### src/rtl/evm_pkg.sv
// Shared EVM definitions: voter FSM states, bus widths and the one-hot decoder
// that the ballot units also rely on.
package evm_pkg;

  localparam int unsigned CAND_W  = 4;
  localparam int unsigned TOTAL_W = 8;

  typedef enum logic [2:0] {
    StIdle,
    StArmed,
    StSelect,
    StCast,
    StLockout
  } state_e;

  // Highest set bit wins; callers only pass vectors already known to be one-hot.
  function automatic logic [CAND_W-1:0] onehot_to_idx(input logic [15:0] oh);
    logic [CAND_W-1:0] idx;
    idx = '0;
    for (int i = 0; i < 16; i++) begin
      if (oh[i]) idx = CAND_W'(i);
    end
    return idx;
  endfunction

endpackage

### src/rtl/input_sync_edge.sv
// Two-flop synchronizer for asynchronous button levels, plus a one-cycle
// rising-edge pulse per bit taken from the synchronized level.
module input_sync_edge #(
  parameter int unsigned WIDTH = 1
) (
  input  logic             clk_i,
  input  logic             initializer_i,
  input  logic [WIDTH-1:0] async_i,
  output logic [WIDTH-1:0] level_o,
  output logic [WIDTH-1:0] rise_o
);

  logic [WIDTH-1:0] meta_q, sync_q, prev_q;

  always_ff @(posedge clk_i or posedge initializer_i) begin
    if (initializer_i) begin
      meta_q <= '0;
      sync_q <= '0;
      prev_q <= '0;
    end else begin
      meta_q <= async_i;
      sync_q <= meta_q;
      prev_q <= sync_q;
    end
  end

  assign level_o = sync_q;
  assign rise_o  = sync_q & ~prev_q;

endmodule

### src/rtl/vote_controller.sv
// Voter front end: arm on officer enable, latch one candidate, cast on confirm,
// then lock out. Also keeps a saturating count of all casts.
module vote_controller
  import evm_pkg::*;
#(
  parameter int unsigned NUM_CANDIDATES = 8,
  parameter int unsigned TIMEOUT_CYCLES = 1000,
  parameter int unsigned LOCKOUT_CYCLES = 16
) (
  input  logic                      clk_i,
  input  logic                      initializer_i,
  input  logic                      ballot_enable_i,
  input  logic [NUM_CANDIDATES-1:0] cand_buttons_i,
  input  logic                      confirm_i,
  output logic [CAND_W-1:0]         candidate_number_o,
  output logic                      vote_cast_o,
  output logic                      ready_o,
  output logic                      selected_o,
  output logic                      timeout_flag_o,
  output logic [TOTAL_W-1:0]        vote_total_o
);

  localparam int unsigned TimerW = (TIMEOUT_CYCLES > 2) ? $clog2(TIMEOUT_CYCLES) : 1;
  localparam int unsigned LockW  = $clog2(LOCKOUT_CYCLES + 1);
  localparam logic [TimerW-1:0] TimerLast = TimerW'(TIMEOUT_CYCLES - 1);
  localparam logic [LockW-1:0]  LockLast  = LockW'(LOCKOUT_CYCLES - 1);

  logic                      en_lvl, en_rise, cf_lvl, cf_rise;
  logic [NUM_CANDIDATES-1:0] cand_lvl, cand_rise;

  input_sync_edge #(.WIDTH(1)) u_sync_enable (
    .clk_i         (clk_i),
    .initializer_i (initializer_i),
    .async_i       (ballot_enable_i),
    .level_o       (en_lvl),
    .rise_o        (en_rise)
  );

  input_sync_edge #(.WIDTH(1)) u_sync_confirm (
    .clk_i         (clk_i),
    .initializer_i (initializer_i),
    .async_i       (confirm_i),
    .level_o       (cf_lvl),
    .rise_o        (cf_rise)
  );

  input_sync_edge #(.WIDTH(NUM_CANDIDATES)) u_sync_cand (
    .clk_i         (clk_i),
    .initializer_i (initializer_i),
    .async_i       (cand_buttons_i),
    .level_o       (cand_lvl),
    .rise_o        (cand_rise)
  );

  logic unused_lvl;
  assign unused_lvl = en_lvl ^ cf_lvl;

  // A press counts only if some bit rose and the whole synced vector is one-hot.
  logic              single_sel;
  logic [CAND_W-1:0] cand_idx;
  assign single_sel = (|cand_rise) && $onehot(cand_lvl);
  assign cand_idx   = onehot_to_idx(16'(cand_lvl));

  state_e             state_q, state_d;
  logic [TimerW-1:0]  timer_q, timer_d;
  logic [LockW-1:0]   lock_q, lock_d;
  logic [CAND_W-1:0]  cand_q, cand_d;
  logic [TOTAL_W-1:0] total_q, total_d;
  logic               flag_q, flag_d;

  always_ff @(posedge clk_i or posedge initializer_i) begin
    if (initializer_i) begin
      state_q <= StIdle;
      timer_q <= '0;
      lock_q  <= '0;
      cand_q  <= '0;
      total_q <= '0;
      flag_q  <= 1'b0;
    end else begin
      state_q <= state_d;
      timer_q <= timer_d;
      lock_q  <= lock_d;
      cand_q  <= cand_d;
      total_q <= total_d;
      flag_q  <= flag_d;
    end
  end

  always_comb begin
    state_d = state_q;
    timer_d = '0;
    lock_d  = '0;
    cand_d  = cand_q;
    total_d = total_q;
    flag_d  = 1'b0;
    unique case (state_q)
      StIdle: begin
        if (en_rise) state_d = StArmed;
      end
      StArmed, StSelect: begin
        timer_d = timer_q + 1'b1;
        // Priority: confirm (SELECT only) > timeout > candidate re-latch.
        if ((state_q == StSelect) && cf_rise) begin
          state_d = StCast;
        end else if (timer_q == TimerLast) begin
          state_d = StIdle;
          flag_d  = 1'b1;
        end else if (single_sel) begin
          state_d = StSelect;
          cand_d  = cand_idx;
        end
      end
      StCast: begin
        state_d = StLockout;
        if (total_q != '1) total_d = total_q + 1'b1;
      end
      StLockout: begin
        lock_d = lock_q + 1'b1;
        if (lock_q == LockLast) state_d = StIdle;
      end
      default: state_d = StIdle;
    endcase
  end

  assign candidate_number_o = cand_q;
  assign vote_cast_o        = (state_q == StCast);
  assign ready_o            = (state_q == StArmed) || (state_q == StSelect);
  assign selected_o         = (state_q == StSelect);
  assign timeout_flag_o     = flag_q;
  assign vote_total_o       = total_q;

endmodule

### config.mk
export PLATFORM = asap7
export DESIGN_NAME = vote_controller
export DESIGN_NICKNAME = d
export VERILOG_FILES = /design/src/rtl/evm_pkg.sv /design/src/rtl/input_sync_edge.sv /design/src/rtl/vote_controller.sv
export SDC_FILE = /design/constraint.sdc
export NUM_CORES = 1
export LEC_CHECK = 0
export CORE_AREA = 2 2 13.8 8.2
export CORNER = BC
export DETAILED_ROUTE_END_ITERATION = 10
export DIE_AREA = 0 0 15.8 10.2
export DONT_BUFFER_PORTS = 1
export GPL_TIMING_DRIVEN = 0
export PLACE_DENSITY_LB_ADDON = 0.12
export SYNTH_ARGS = -nofsm -noshare
export SYNTH_HDL_FRONTEND = slang
export SYNTH_SLANG_ARGS = --single-unit
### constraint.sdc
# times in ps, capacitances in fF
create_clock -name clk_i -period 330 [get_ports clk_i]
set_clock_uncertainty 10 [all_clocks]
set_input_delay 0 -clock clk_i [delete_from_list [all_inputs] [get_ports clk_i]]
set_output_delay 0 -clock clk_i [all_outputs]
set_load 1 [all_outputs]
==> results.json <==
{
  "min_path_type": "in2reg",
  "powerDensity_mw_per_mm2": 15600,
  "setup_slack_ps": 93.8,
  "synth_cell_type_count": 29,
  "cts_setup_buffers": 0,
  "grt_max_degree": 45,
  "cts-root-buf": "BUFx4",
  "clkLatencyLatePin_ps": 46,
  "routed_wl_um": 676,
  "synthTopCellsByCount": "60 x DFFASRHQNx1, 40 x INVx1, 17 x AND3x1",
  "fmax_ghz": 4.23,
  "grt_pass1_vias": 2320,
  "hold_viol": 0,
  "drt_iter0_markers": 102,
  "worstMarginPinSlew_ps": 57.0,
  "cts.clk_slew.worst_paths_ps": 16,
  "critical_path_buf_inv_count": 1,
  "status": "completed",
  "start_kind": "flop",
  "cp_max_fo": 7,
  "wl_m4_um": 67,
  "antenna_left": 0,
  "end_kind": "flop",
  "setup_viol": 0,
  "drv_cap": 0,
  "hold_depth": 6,
  "netlist_area_um2": 37.3,
  "synthTopCellsByArea": "DFFASRHQNx1 61%, INVx1 4.7%, AND3x1 4.0%",
  "io_buffers": 0,
  "dpl.hpwl_um": 449,
  "routed-via-count": 2493,
  "cp.depth": 6,
  "final_max_slew_viol_count": 0,
  "timing.rr.end": "vote_total_o[6]$_DFFE_PP0P_",
  "overflow": 0,
  "holdWs_ps": 2.45,
  "wire_per_inst_um": 1.66,
  "yosysWarnings": 1,
  "criticalPathCategory": "reg2reg",
  "drive_gt1_share_pct": 35.4,
  "start_util_pct": 53.6,
  "r2r_setup_slack_ps": 94,
  "fillers": 317,
  "synth_top_area_share_pct": 61.0,
  "die_y_um": 10.2,
  "min_period_ps": 236,
  "wirelength_m2_um": 274,
  "rsz0062_at_grt": "no",
  "startpoint": "state_q[0]$_DFFE_PP0P_",
  "seq_area_frac_synth_pct": 61.0,
  "n_antenna_cell": 0,
  "first_pass_iters": 4,
  "r2r-start": "state_q[0]$_DFFE_PP0P_",
  "ys_seq_elements": 60,
  "grt_pass1_wl_um": 1130,
  "power_leakage_nw": 20.7,
  "max_stage_delay_ps": 60,
  "globalplace.congestion": 0.528,
  "die_area_um2": 161,
  "coreArea_um2": 69.6,
  "topRoutingLayerUsed": "M5",
  "critPathRequiredTime_ps": 353,
  "avgSynthCellArea_um2": 0.168,
  "cp_top_family": "simple AND/OR/NAND/NOR gates",
  "critPathCapture": "vote_total_o[6]$_DFFE_PP0P_",
  "r2r.worst_path.cells": 6,
  "track_usage_pct": 5.49,
  "crit_chain": "INVx1, AND4x1, NAND2x1, OR3x1, OR4x1, XNOR2x2",
  "cts-htree-levels": 3,
  "postSynth.asyncResetShare_pct": 100,
  "dp_worst_setup_slack_ps": 96.7,
  "cts_inserted_buffers": 9,
  "critPathSlowestCell": "DFFASRHQNx1",
  "fin_tns_setup_ps": 0,
  "final_nets": 372,
  "cp.arrival_ps": 260,
  "dr_wl_m3_um": 311,
  "synthToLayoutAreaGrowth_pct": 29.1,
  "placementRows": 22,
  "slew_headroom_pct": 82.2,
  "irDropWorstVdd_mv": 5.43,
  "tritoncts": "built",
  "dieWidth_um": 15.8,
  "io_pins": 28,
  "drc_errors": 0,
  "synth_most_common_cell": "DFFASRHQNx1",
  "synthFlopType": "DFFASRHQNx1",
  "fin_util_pct": 69.2,
  "vias_per_cell": 6.11,
  "syn_inst": 222,
  "synth_area_leader_cell": "DFFASRHQNx1",
  "min_period_over_period_pct": 71.6,
  "clock_path_buffers": 2,
  "cts_num_sinks": 60
}
-- logic make-up after synthesis --
group	synth area share, %
AO/OA/AOI/OAI	12.0
XOR/XNOR	4.30
buffers and inverters	5.39
flip-flops	61.0
other	0.234
AND/OR/NAND/NOR	17.1
-- placed cells by master, fill, tap and decap left out, drive strengths merged --
cell and n:
AOI22 1, BUF 83, OA22 1, NOR2 5, NAND2 12, INV 43, AND2 12, AO31 1
OR5 2, XNOR2 6, OR3 9, OR2 3, OA21 5, OA211 6, OR4 4, AND5 2
AO22 4, TIEHI 60, AND4 4, OAI21 6, AO21 8, AOI21 3, XOR2 4, AND3 17
TIELO 1, DFFASRHQN 60, AO211 2
-- report_power, final --
group,leakage (nW),internal (mW),switching (mW)
clock network,1.44,0.123,0.0999
registers,6.72,0.256,0.0384
logic,12.6,0.118,0.118
-- area by class of cell --
type / count / area [µm²] / share of cell area [%]
Sequential cell: 60 / 22.7 / 47.2
Multi-Input combinational cell: 117 / 12.5 / 25.9
Timing Repair Buffer: 68 / 5.21 / 10.8
Tie cell: 61 / 2.67 / 5.54
Inverter: 40 / 1.76 / 3.66
Clock buffer: 12 / 1.56 / 3.24
Tap cell: 44 / 1.28 / 2.66
Buffer: 3 / 0.262 / 0.545
Clock inverter: 3 / 0.219 / 0.454
-- flip-flops by register name, indices dropped and copies added, names as in the netlist --
register / flops
timer_q: 10
u_sync_cand.meta_q: 8
state_q: 3
candidate_number_o: 3
vote_total_o: 8
u_sync_enable.prev_q: 1
lock_q: 5
u_sync_confirm.prev_q: 1
timeout_flag_o: 1
u_sync_cand.level_o: 8
u_sync_enable.meta_q: 1
u_sync_cand.prev_q: 8
u_sync_confirm.meta_q: 1
u_sync_enable.level_o: 1
u_sync_confirm.level_o: 1
-- how the worst min path moves through the flow --
stage                                  from                         endpoint  slack (ps)
final                     cand_buttons_i[7]  u_sync_cand.meta_q[7]$_DFF_PP0_           2
after CTS                 cand_buttons_i[6]  u_sync_cand.meta_q[6]$_DFF_PP0_         0.1
after global placement      ballot_enable_i   u_sync_enable.meta_q$_DFF_PP0_         -20
after global routing      cand_buttons_i[5]  u_sync_cand.meta_q[5]$_DFF_PP0_         0.5
after detailed placement  cand_buttons_i[5]  u_sync_cand.meta_q[5]$_DFF_PP0_         -20
after floorplan           cand_buttons_i[0]  u_sync_cand.meta_q[0]$_DFF_PP0_         -20
-- stage by stage --
step / instance area, µm² / instances / total power [mW]
floorplan: 39.9 / 281 / 0.492
global placement: 41.2 / 325 / 0.515
CTS: 48.2 / 408 / 0.756
detailed placement: 41.5 / 326 / 0.519
global route: 48.2 / 408 / 0.781
finish: 48.2 / 408 / 0.754
-- layer usage --
layer	up-vias	track usage, %
M6	0	0
M4	28	3.11
M5	0	1.61
M7	-	0
M2	1395	12.1
M1	944	-
M3	126	10.1
-- worst reg2reg max path, delay by kind of cell (launching register included) --
kind                   cells  stage delay [ps]
buffers and inverters      1               28
AND/OR/NAND/NOR            4              106
XOR/XNOR                   1               21
flip-flops                 1               60
-- timing repair --
action,4_1_cts,5_1_grt
gates resized for setup,0,0
hold buffers,67,0
endpoints found under the hold margin,70,0
Note: power is estimated with default switching activity, not from simulation.
